## src/rtl/k_and_s_pkg.sv

```systemverilog
// Shared K&S processor types: decoded instruction codes, control FSM states and ALU opcodes.
package k_and_s_pkg;

    // 5-bit code space leaves 16 codes undefined; control treats those as NOP.
    typedef enum logic [4:0] {
        I_NOP    = 5'd0,
        I_LOAD   = 5'd1,
        I_STORE  = 5'd2,
        I_MOVE   = 5'd3,
        I_ADD    = 5'd4,
        I_SUB    = 5'd5,
        I_AND    = 5'd6,
        I_OR     = 5'd7,
        I_BRANCH = 5'd8,
        I_BZERO  = 5'd9,
        I_BNZERO = 5'd10,
        I_BNEG   = 5'd11,
        I_BNNEG  = 5'd12,
        I_BOV    = 5'd13,
        I_BNOV   = 5'd14,
        I_HALT   = 5'd15
    } decoded_instruction_type;

    typedef enum logic [2:0] {
        S_FETCH,
        S_DECODE,
        S_LOAD,
        S_STORE,
        S_ALU,
        S_MOVE,
        S_BRANCH,
        S_HALT
    } ctrl_state_t;

    localparam logic [1:0] ALU_ADD = 2'b00;
    localparam logic [1:0] ALU_AND = 2'b01;
    localparam logic [1:0] ALU_OR  = 2'b10;
    localparam logic [1:0] ALU_SUB = 2'b11;

    function automatic logic [1:0] alu_op_of(input decoded_instruction_type instr);
        case (instr)
            I_AND:   return ALU_AND;
            I_OR:    return ALU_OR;
            I_SUB:   return ALU_SUB;
            default: return ALU_ADD;
        endcase
    endfunction

endpackage

```

## src/rtl/control_unit.sv

```systemverilog
// K&S control FSM: sequences fetch/decode/execute and drives every data_path control strobe.
module control_unit
    import k_and_s_pkg::*;
#(
    parameter int unsigned MEM_WAIT = 0,
    parameter int unsigned ICNT_W   = 16
) (
    input  logic                    clk,
    input  logic                    rst,
    input  decoded_instruction_type decoded_instruction,
    input  logic                    zero_op,
    input  logic                    neg_op,
    input  logic                    unsigned_overflow,
    input  logic                    signed_overflow,
    output logic                    branch,
    output logic                    pc_enable,
    output logic                    ir_enable,
    output logic                    addr_sel,
    output logic                    c_sel,
    output logic [1:0]              operation,
    output logic                    write_reg_enable,
    output logic                    flags_reg_enable,
    output logic                    ram_write_enable,
    output logic                    halt,
    output logic [ICNT_W-1:0]       instr_count
);

    localparam logic [2:0] WAIT_LAST = 3'(MEM_WAIT);

    ctrl_state_t             state_q, state_d;
    logic [2:0]              wait_q, wait_d;
    decoded_instruction_type instr_q, instr_d;
    logic [ICNT_W-1:0]       count_q;
    logic                    mem_last;
    logic                    taken;
    logic                    retire;

    // No branch opcode tests the signed-overflow flag.
    logic unused_signed_overflow;
    assign unused_signed_overflow = signed_overflow;

    assign mem_last    = (wait_q == WAIT_LAST);
    assign instr_count = count_q;

    always_comb begin
        taken = 1'b0;
        case (instr_q)
            I_BRANCH: taken = 1'b1;
            I_BZERO:  taken = zero_op;
            I_BNZERO: taken = !zero_op;
            I_BNEG:   taken = neg_op;
            I_BNNEG:  taken = !neg_op;
            I_BOV:    taken = unsigned_overflow;
            I_BNOV:   taken = !unsigned_overflow;
            default:  taken = 1'b0;
        endcase
    end

    always_comb begin
        state_d = state_q;
        instr_d = instr_q;
        retire  = 1'b0;
        case (state_q)
            S_FETCH: begin
                if (mem_last) state_d = S_DECODE;
            end
            S_DECODE: begin
                instr_d = decoded_instruction;
                case (decoded_instruction)
                    I_LOAD:  state_d = S_LOAD;
                    I_STORE: state_d = S_STORE;
                    I_ADD, I_SUB, I_AND, I_OR: state_d = S_ALU;
                    I_MOVE:  state_d = S_MOVE;
                    I_BRANCH, I_BZERO, I_BNZERO, I_BNEG, I_BNNEG, I_BOV, I_BNOV:
                        state_d = S_BRANCH;
                    I_HALT:  state_d = S_HALT;
                    default: begin
                        state_d = S_FETCH;
                        retire  = 1'b1;
                    end
                endcase
            end
            S_LOAD: begin
                if (mem_last) begin
                    state_d = S_FETCH;
                    retire  = 1'b1;
                end
            end
            S_STORE, S_ALU, S_MOVE, S_BRANCH: begin
                state_d = S_FETCH;
                retire  = 1'b1;
            end
            S_HALT:  state_d = S_HALT;
            default: state_d = S_FETCH;
        endcase
        // Only the memory-wait states dwell; any state change restarts the count.
        if (state_d == state_q && (state_q == S_FETCH || state_q == S_LOAD)) begin
            wait_d = wait_q + 3'd1;
        end else begin
            wait_d = 3'd0;
        end
    end

    always_ff @(posedge clk or posedge rst) begin
        if (rst) begin
            state_q <= S_FETCH;
            wait_q  <= 3'd0;
            instr_q <= I_NOP;
            count_q <= '0;
        end else begin
            state_q <= state_d;
            wait_q  <= wait_d;
            instr_q <= instr_d;
            if (retire) count_q <= count_q + ICNT_W'(1);
        end
    end

    always_comb begin
        branch           = 1'b0;
        pc_enable        = 1'b0;
        ir_enable        = 1'b0;
        addr_sel         = 1'b0;
        c_sel            = 1'b0;
        operation        = ALU_ADD;
        write_reg_enable = 1'b0;
        flags_reg_enable = 1'b0;
        ram_write_enable = 1'b0;
        halt             = 1'b0;
        case (state_q)
            S_FETCH: begin
                ir_enable = mem_last;
                pc_enable = mem_last;
            end
            S_LOAD: begin
                addr_sel         = 1'b1;
                c_sel            = 1'b1;
                write_reg_enable = mem_last;
            end
            S_STORE: begin
                addr_sel         = 1'b1;
                ram_write_enable = 1'b1;
            end
            S_ALU: begin
                operation        = alu_op_of(instr_q);
                write_reg_enable = 1'b1;
                flags_reg_enable = 1'b1;
            end
            S_MOVE: begin
                operation        = ALU_OR;
                write_reg_enable = 1'b1;
            end
            S_BRANCH: begin
                addr_sel  = 1'b1;
                pc_enable = taken;
                branch    = taken;
            end
            S_HALT:  halt = 1'b1;
            default: ;
        endcase
        // Reset state is S_FETCH; keep its strobes quiet while rst is held.
        if (rst) begin
            branch           = 1'b0;
            pc_enable        = 1'b0;
            ir_enable        = 1'b0;
            write_reg_enable = 1'b0;
            flags_reg_enable = 1'b0;
            ram_write_enable = 1'b0;
        end
    end

endmodule
```

## config.mk

```make
export PLATFORM = asap7
export DESIGN_NAME = control_unit
export DESIGN_NICKNAME = d
export VERILOG_FILES = /design/src/rtl/k_and_s_pkg.sv /design/src/rtl/control_unit.sv
export SDC_FILE = /design/constraint.sdc
export NUM_CORES = 1
export LEC_CHECK = 0
export ABC_CLOCK_PERIOD_IN_PS = 600
export BUFFER_PORTS_ARGS = -buffer_cell BUFx2_ASAP7_75t_R
export CORE_MARGIN = 0.75
export CORE_UTILIZATION = 50
export CORNER = BC
export CTS_BUF_LIST = BUFx16f_ASAP7_75t_R
export DETAILED_ROUTE_END_ITERATION = 12
export GPL_TIMING_DRIVEN = 0
export PLACE_DENSITY = 0.75
export SETUP_SLACK_MARGIN = 10.0
export SYNTH_ARGS = -nofsm -noshare
export SYNTH_HDL_FRONTEND = slang
export SYNTH_SLANG_ARGS = --single-unit
```

## constraint.sdc

```tcl
# times in ps, capacitances in fF
create_clock -name clk -period 600 [get_ports clk]
set_input_delay 90 -clock clk [delete_from_list [all_inputs] [get_ports clk]]
set_output_delay 90 -clock clk [all_outputs]
set_load 5 [all_outputs]
```

==> metrics.txt, run 1 <==
later-pin clock latency in the skew report 30 ps; Power Internal 264 µW; CP max FO 31; CP Capture Type output port; Post-Route WL 402 µm; Final nets between 200 and 250; I/O pins 38; Initial Utilization 0.513; fin worst setup slack 219 ps; Final ANT Viol Nets 0; core region area 45.9 µm²; final hold violations 0; combinational share of power 0.537; post-route insts no fill 283; Worst EP arrival around 290 ps; cts hold-fix bufs 0; async set-reset flop share out of synthesis 1.00; Via density 5.98; Psw 183 µW; row count 25; fmax around 2600 MHz; Die Area roughly 70 µm²; worst relative slew slack 0.431; first-pass GRT wire length 680 µm; total power 447 µW; largest net degree at the start of global routing 32; Die H about 8.4 µm; 1st-iter DRT viols 33; status finished clean; Die W approximately 8.4 µm; RSZ-0062 raised after global routing false; synthesized instance count 167; Yosys warning total 1; #FFs+latches synth 27; hold_sp instr_count[15]$_DFFE_PP0P_; Worst-Margin Slew roughly 180 ps; crit share post-route 0.635; Wirelength per Cell 1.42 µm; WS Path Type input pin to output port; htree depth 1; Area growth syn-to-layout 26.6%; commonest cells in the netlist INVx1, DFFASRHQNx1, OA21x2, OR3x1, OR4x1; postcts setup bufs 0; cell taking the most area after synthesis DFFASRHQNx1; clk root buf BUFx16f; I/O Buffers 36; Leak between 15 and 20 nW; synthesized area per cell 0.141 µm²; Setup crit start rst; CTS buffer count 3; DP Wirelength 313 µm; # diodes 0; placed insts between 200 and 300; vias in the first global route 1631; Post-Syn Area between 20 and 25 µm²; ys flop type DFFASRHQNx1; clk sinks 27; crit start category input pin; worst slack, placed 217 ps; vias 1693; GPL Wtd Cong 0.536; sw frac 0.410; Clk pin slew, worst setup/hold paths a little under 10 ps; Worst Hold Class register to register; pwr dens between 10000 and 15000 nW/µm²; detailed-route DRC error count 0; Max Root-Sink Buffers 2; Post-CTS Resized 0; Final Max Slew Viols 0; Synth top area share 0.435; clock network power share 0.161; Sequential Power Share 0.302; maxcap violations 0; VDD IR max between 0.002 and 0.003 V; most common cell in the netlist INVx1; critical path required time approximately 510 ps; Final Skew 2.24 ps; Seq/Total Area, Yosys 0.435; share of layout cells above drive strength 1 0.356; grt ovf 0; CTS tree done; final core occ 0.649; Area contributors post-synth DFFASRHQNx1, INVx1, XNOR2x2; final setup fails 0; DRT Pass-1 Iters 3; Worst R2R Start wait_q[0]$_DFF_PP0_; Synth cell types 28; total negative slack 0 ps; Final Critical Period 381 ps; Total GRT Usage 0.0764
==> cell type report <==
type	instances	area, µm²
Buffer	6	0.729
Fill cell	262	16.1
Multi-Input combinational cell	102	11.2
Inverter	31	1.37
Timing Repair Buffer	36	2.62
Tie cell	27	1.18
Tap cell	50	1.46
Clock buffer	3	0.962
Clock inverter	1	0.0875
Sequential cell	27	10.2
==> power groups by stage <==
stage               clock network [mW]  logic (mW)  registers [mW]
floorplan                            0       0.200           0.133
global placement                     0       0.239           0.136
detailed placement                   0       0.240           0.136
CTS                             0.0731       0.241           0.135
global route                    0.0745       0.250           0.137
finish                          0.0720       0.240           0.135
==> logic make-up after synthesis <==
| kind of cell | synth area share |
|---|---|
| and+or+nand+nor | 0.244 |
| buffers and inverters | 0.0892 |
| DFF | 0.435 |
| AOI/OAI and AO/OA | 0.110 |
| xor gates and xnor gates | 0.120 |
| other | 0.00186 |
==> placed cells by master, fill, tap and decap left out, drive strengths merged, types with 4 or more instances in the layout <==
cell type  count
AND3           6
OR3           12
OA21          10
TIEHI         27
DFFASRHQN     27
OR4           10
AND2           4
INV           32
AND4           4
XNOR2         15
OR2            7
NOR2           5
NAND2          9
BUF           45
OAI21          4
==> path summary, 6_finish.rpt <==
path                                          endpoint  slack, ps  cells past startpoint
max                                          pc_enable        219                      7
min                        instr_count[15]$_DFFE_PP0P_         42                      2
max reg2reg                 instr_count[3]$_DFFE_PP0P_        392                      6
min reg2reg                instr_count[15]$_DFFE_PP0P_         42                      2
max in group asynchronous   instr_count[5]$_DFFE_PP0P_        465                      2
min in group asynchronous         state_q[2]$_DFF_PP0_        107                      2
==> layer usage <==
metal / global-route usage / wire length (µm)
M3: 0.159 / 202
M7: 0 / 0
M2: 0.172 / 147
M6: 0 / 0
M5: 0.0185 / 14
M4: 0.0218 / 38
==> state kept, by name, indices dropped and copies added, names as in the netlist <==
signal	flops
instr_q	5
instr_count	16
state_q	3
wait_q	3
==> worst max-delay path, cell delays in order <==
cell and delay [ps]:
BUFx2 12, INVx1 76, AND5x1 41, OA21x2 17, OA21x2 17, OR2x2 14, BUFx2 19
==> metrics by stage <==
stage	area (µm²)	hold WS (ps)
2_1_floorplan	24.7	49.5
3_3_place_gp	28.8	41.6
3_5_place_dp	28.8	42.0
4_1_cts	29.8	42.3
5_1_grt	29.8	44.4
6_report	29.8	41.9
No activity file was read; power rests on OpenSTA's default activity.
==> inputs of run 2 (changes only) <==
- ABC_AREA: not set -> 1
- ABC_CLOCK_PERIOD_IN_PS: 600 -> 365
- PLACE_DENSITY: 0.75 -> 0.74
- clock period: 600 -> 365 ps (I/O delays scaled with it)
==> run 2 against run 1 <==
Count of clock-buffer cells in the layout unchanged. Combinational power up 60%. Sequential share of layout area down 5.0 points. Sequential power up 27%. Register-to-register slack worse by 240 ps. Worst setup slack worse by 120 ps. Largest power group unchanged. Clock power up 60%. Worst hold slack worse by 2.3 ps. Area after synthesis up 21%. Synthesized cell count up 26%. Clock skew down 0.57 ps. Routed wire length up 5.5%.
==> metrics.txt, run 2 <==
synthesized area per cell 0.136 µm² (-3.7%); Worst Hold Class register to register; worst relative slew slack 0.420 (-0.0104); Die H 9.05 µm (+8.3%); Area contributors post-synth DFFASRHQNx1, NOR2x1, NAND2x1; largest net degree at the start of global routing 31 (-3.1%); maxcap violations 0 (unchanged); VDD IR max 0.00402 V (+40%); total power 669 µW (+50%); Final Skew 1.67 ps (-0.572 ps); CTS buffer count 3 (unchanged); Final nets 288 (+18%); clk sinks 27 (unchanged); Final ANT Viol Nets 0 (unchanged); DRT Pass-1 Iters 4 (+1); crit start category input pin; status finished clean; total negative slack 0 ps (unchanged); commonest cells in the netlist INVx1, DFFASRHQNx1, NOR2x1, NAND2x1, AOI21x1; Yosys warning total 1 (unchanged); Leak 19.2 nW (+16%); grt ovf 0 (unchanged); synthesized instance count 210 (+26%); Post-Syn Area 28.5 µm² (+21%); Initial Utilization 0.521 (+0.00847); vias in the first global route 1772 (+8.6%); share of layout cells above drive strength 1 0.330 (-0.0265); clk root buf BUFx16f; core region area 54.7 µm² (+19%); async set-reset flop share out of synthesis 1.00 (unchanged); crit share post-route 0.734; cell taking the most area after synthesis DFFASRHQNx1; htree depth 1 (unchanged); Final Critical Period 268 ps; CTS tree done; Total GRT Usage 0.0697 (-0.00664); # diodes 0 (unchanged); crit path cell chain BUFx2 -> INVx1 -> AND2x2 -> INVx1 -> OAI21x1 -> BUFx2; Worst EP arrival 213 ps (-78 ps); Final Max Slew Viols 0 (unchanged); vias 1851 (+9.3%); max incr delay on CP 74 ps (-2 ps); Die W 9.05 µm (+8.3%); cts hold-fix bufs 0 (unchanged); Post-Route WL 424 µm (+5.5%); detailed-route DRC error count 0 (unchanged); Via density 5.61 (-6.2%); final hold violations 0 (unchanged); worst slack, placed 90.7 ps (-127 ps); most frequent cells in the layout BUFx2, INVx1, NOR2x1, DFFASRHQNx1, TIEHIx1; post-route insts no fill 330 (+17%); Max Root-Sink Buffers 2 (unchanged); WS Path Type input pin to output port; Synth top area share 0.359 (-0.0758); Wirelength per Cell 1.28 µm (-9.5%); Fill cells 310 (+18%); #FFs+latches synth 27 (unchanged); CP max FO 30 (-3.2%); I/O Buffers 36 (unchanged); commonest non-fill, non-tap cell in the layout BUFx2; postcts setup bufs 0 (unchanged); fmax 3730 MHz; fin worst setup slack 97.0 ps (-122 ps); I/O pins 38 (unchanged); ys flop type DFFASRHQNx1; Seq/Total Area, Yosys 0.359 (-0.0758); RSZ-0062 raised after global routing false; placed insts 326 (+17%); max reg flops 16 (unchanged); critical path required time 310 ps (-200 ps); pwr dens 19200 nW/µm² (+28%); first-pass GRT wire length 729 µm (+7.2%); Post-CTS Resized 0 (unchanged); Worst-Margin Slew 185 ps (+3.33 ps); Area growth syn-to-layout 22.2%; later-pin clock latency in the skew report 30 ps (about the same); Synth cell types 34 (+21%); Clk pin slew, worst setup/hold paths 10 ps (about the same); 1st-iter DRT viols 11 (-67%); final setup fails 0 (unchanged); row count 27 (+8.0%); CP max stage cell INVx1; DP Wirelength 342 µm (+9.4%); GPL Wtd Cong 0.552 (+3.0%); most common cell in the netlist INVx1; Die Area 81.9 µm² (+17%); CP Capture Type output port
-- run 2: layout make-up --
type | instances | area [µm²] | share of cell area
Multi-Input combinational cell | 141 | 15.8 | 0.452
Clock inverter | 1 | 0.0437 | 0.00125
Tie cell | 27 | 1.18 | 0.0339
Tap cell | 54 | 1.57 | 0.0452
Clock buffer | 3 | 0.962 | 0.0276
Inverter | 35 | 1.69 | 0.0485
Timing Repair Buffer | 36 | 2.62 | 0.0753
Buffer | 6 | 0.787 | 0.0226
Sequential cell | 27 | 10.2 | 0.294
-- run 2: logic make-up (layout without fill, tap and decap cells) --
family | count (synthesis) | after routing | share of synthesized area
AO/OA/AOI/OAI | 38 | 38 | 0.145
XOR/XNOR | 13 | 13 | 0.0736
buffers and inverters | 41 | 81 | 0.0869
flip-flops | 27 | 27 | 0.359
other | 1 | 27 | 0.00153
AND/OR/NAND/NOR | 90 | 90 | 0.334
-- run 2: critical path, delay by kind of cell --
kind,cells,cell delay (ps)
compound gates,1,6
buf+inv,4,117
simple gates,1,33
-- run 2: worst paths after layout --
check / startpoint / to / slack (ps) / depth (start not counted)
setup reg to reg: instr_count[0]$_DFFE_PP0P_ / instr_count[12]$_DFFE_PP0P_ / 156 / 7
min in group asynchronous: rst / state_q[0]$_DFF_PP0_ / 74 / 2
setup / recovery: rst / pc_enable / 97 / 6
max in group asynchronous: rst / instr_count[5]$_DFFE_PP0P_ / 259 / 2
hold / removal: instr_count[14]$_DFFE_PP0P_ / instr_count[14]$_DFFE_PP0P_ / 40 / 1
hold reg to reg: instr_count[14]$_DFFE_PP0P_ / instr_count[14]$_DFFE_PP0P_ / 40 / 1
-- run 2: power by group --
| part | switching (mW) | total (mW) | internal [mW] |
|---|---|---|---|
| logic | 0.235 | 0.383 | 0.149 |
| registers | 0.0324 | 0.171 | 0.138 |
| clock network | 0.0394 | 0.115 | 0.0758 |
-- run 2: stage by stage --
stage / hold slack [ps] / util / area, µm²
2_1_floorplan: 38.1 / - / 29.7
3_3_place_gp: 38.9 / 0.619 / 33.9
3_5_place_dp: 39.6 / 0.619 / 33.9
4_1_cts: 39.8 / 0.637 / 34.9
5_1_grt: 41.1 / 0.637 / 34.9
6_report: 39.6 / 0.637 / 34.9
-- run 2: layer usage --
layer / vias to the layer above / track usage / wire [µm]
M7: - / 0 / 0
M6: 0 / 0 / 0
M5: 0 / 0.0255 / 19
M4: 23 / 0.0197 / 33
M3: 78 / 0.140 / 211
M2: 992 / 0.156 / 160
M1: 758 / - / -
==> inputs of run 3 (changes only) <==
- ABC_AREA: 1 -> 0
- ABC_CLOCK_PERIOD_IN_PS: 365 -> 230
- PLACE_DENSITY: 0.74 -> 0.78
- clock period: 365 -> 230 ps (I/O delays scaled with it)
==> run 3 against run 2 <==
Power rose by 78%. Via count fell by 9.0%. Cell count fell by 12%. Die area fell by 15%. Largest cell class unchanged. Largest power group unchanged.
==> metrics.txt, run 3 (same netlist as run 1, synthesis figures left out) <==
status finished clean; clk root buf BUFx16f; Clk pin slew, worst setup/hold paths 10 ps (about the same); core region area 45.9 µm² (-16%); Final Max Slew Viols 0 (unchanged); GPL Wtd Cong 0.518 (-6.0%); grt ovf 0 (unchanged); CP Capture Type output port; DRT Pass-1 Iters 2 (-2); Wirelength per Cell 1.39 µm (+8.4%); Leak 17.4 nW (-9.5%); later-pin clock latency in the skew report 29 ps (about the same); VDD IR max 0.00900 V (+120%); crit share post-route 0.945; first-pass GRT wire length 701 µm (-3.8%); fmax 4600 MHz; Via density 5.81 (+3.6%); commonest non-fill, non-tap cell in the layout BUFx2; Final nets 252 (-13%); critical path required time 196 ps (-115 ps); WS Path Type register to output port; pwr dens 38900 nW/µm² (+100%); total power 1.19 mW (+78%); final hold violations 0 (unchanged); Total GRT Usage 0.0787 (+0.00896); Area growth syn-to-layout 30.0%; RSZ-0062 raised after global routing true; htree depth 1 (unchanged); CTS buffer count 3 (unchanged); final setup fails 0 (unchanged); row count 25 (-7.4%); Worst Hold Class input pin to asynchronous set/reset pin; Die H 8.36 µm (-7.6%); clk sinks 27 (unchanged); Die W 8.36 µm (-7.6%); Final ANT Viol Nets 0 (unchanged); I/O Buffers 36 (unchanged); maxcap violations 0 (unchanged); Worst-Margin Slew 65.1 ps (-120 ps); max reg flops 16 (unchanged); cts hold-fix bufs 0 (unchanged); Finished Cell Area 30.6 µm² (-12%); largest net degree at the start of global routing 32 (+3.2%); Post-Route WL 404 µm (-4.7%); Initial Utilization 0.513 (-0.00847); CP max FO 4 (-87%); post-route insts no fill 290 (-12%); FF+latch area 10.2 µm² (unchanged); DP Wirelength 310 µm (-9.4%); # diodes 0 (unchanged); vias 1685 (-9.0%); share of layout cells above drive strength 1 0.383 (+0.0536); Worst EP arrival 183 ps (-30 ps); Die Area 69.9 µm² (-15%); Max Root-Sink Buffers 2 (unchanged); most frequent cells in the layout BUFx2, INVx1, DFFASRHQNx1, TIEHIx1; Fill cells 256 (-17%); final core occ 0.667 (+0.0296); worst relative slew slack 0.797 (+0.376); Final Critical Period 217 ps; Post-DP Area 28.8 µm² (-15%); crit start category register; total negative slack 0 ps (unchanged); detailed-route DRC error count 0 (unchanged); Final Skew 1.99 ps (+0.315 ps); CTS tree done; vias in the first global route 1679 (-5.2%); I/O pins 38 (unchanged); 1st-iter DRT viols 15 (+4); placed insts 279 (-14%); area of the multi-input gates 11.2 µm² (-29%)
==> run 3: cell types whose count changed in the layout (fill, tap and decap cells not counted), moves of 8 or more <==
cell     delta
OR4x1      +10
AOI21x1    -12
XOR2x2      -8
NAND2x1    -11
NOR2x1     -23
OR3x1       +9
==> run 3: critical path, cell delays in order, from the launching register on <==
cell         delay, ps
DFFASRHQNx1         42
INVx1               15
OR3x1               22
OA211x2             25
OA21x2              18
OR2x2               17
BUFx6f              14
==> run 3: area by class of cell <==
type | count | area share
clock buffers | 3 | 0.0314
inverters | 31 | 0.0462
tie cells | 27 | 0.0386
well taps | 50 | 0.0476
clock inverters | 1 | 0.00143
plain buffers | 6 | 0.0238
repair buffers | 43 | 0.110
multi-input cells | 102 | 0.367
flip-flops and latches | 27 | 0.334
==> run 3: worst paths after layout <==
kind	start	endpoint	slack [ps]	cells after the start
min	rst	state_q[0]$_DFF_PP0_	20	2
min reg2reg	instr_count[15]$_DFFE_PP0P_	instr_count[15]$_DFFE_PP0P_	42	2
max in group asynchronous	rst	instr_count[9]$_DFFE_PP0P_	193	2
min in group clk	decoded_instruction[4]	instr_q[4]$_DFFE_PP0P_	25	2
max reg2reg	state_q[1]$_DFF_PP0_	instr_count[3]$_DFFE_PP0P_	16	8
max	instr_q[2]$_DFFE_PP0P_	pc_enable	13	6
==> run 3: report_power, final <==
part / switching [mW] / internal, mW
Sequential: 0.0649 / 0.280
Clock: 0.0614 / 0.120
Combinational: 0.353 / 0.311
Total: 0.479 / 0.711
==> run 3: routing by layer <==
layer / track usage / vias to the layer above / routed length (µm)
M5: 0.0274 / 0 / 17
M2: 0.159 / 908 / 135
M4: 0.0218 / 24 / 34
M7: 0 / - / 0
M3: 0.173 / 91 / 217
M6: 0 / 0 / 0
M1: - / 662 / -
==> run 3: what timing repair did <==
| action | 4_1_cts | 5_1_grt |
|---|---|---|
| resized for setup | 6 | 0 |
| setup buffers | 6 | 1 |
| setup endpoints to repair | 2 | 1 |
| pin swaps | 1 | 0 |
==> run 3: per-stage QoR <==
step                setup WS, ps  hold WS [ps]
finish                      12.7          19.5
global route                5.77          21.9
CTS                         12.2          21.0
detailed placement          2.99          41.9
global placement            2.91          41.8
floorplan                   29.7          39.4
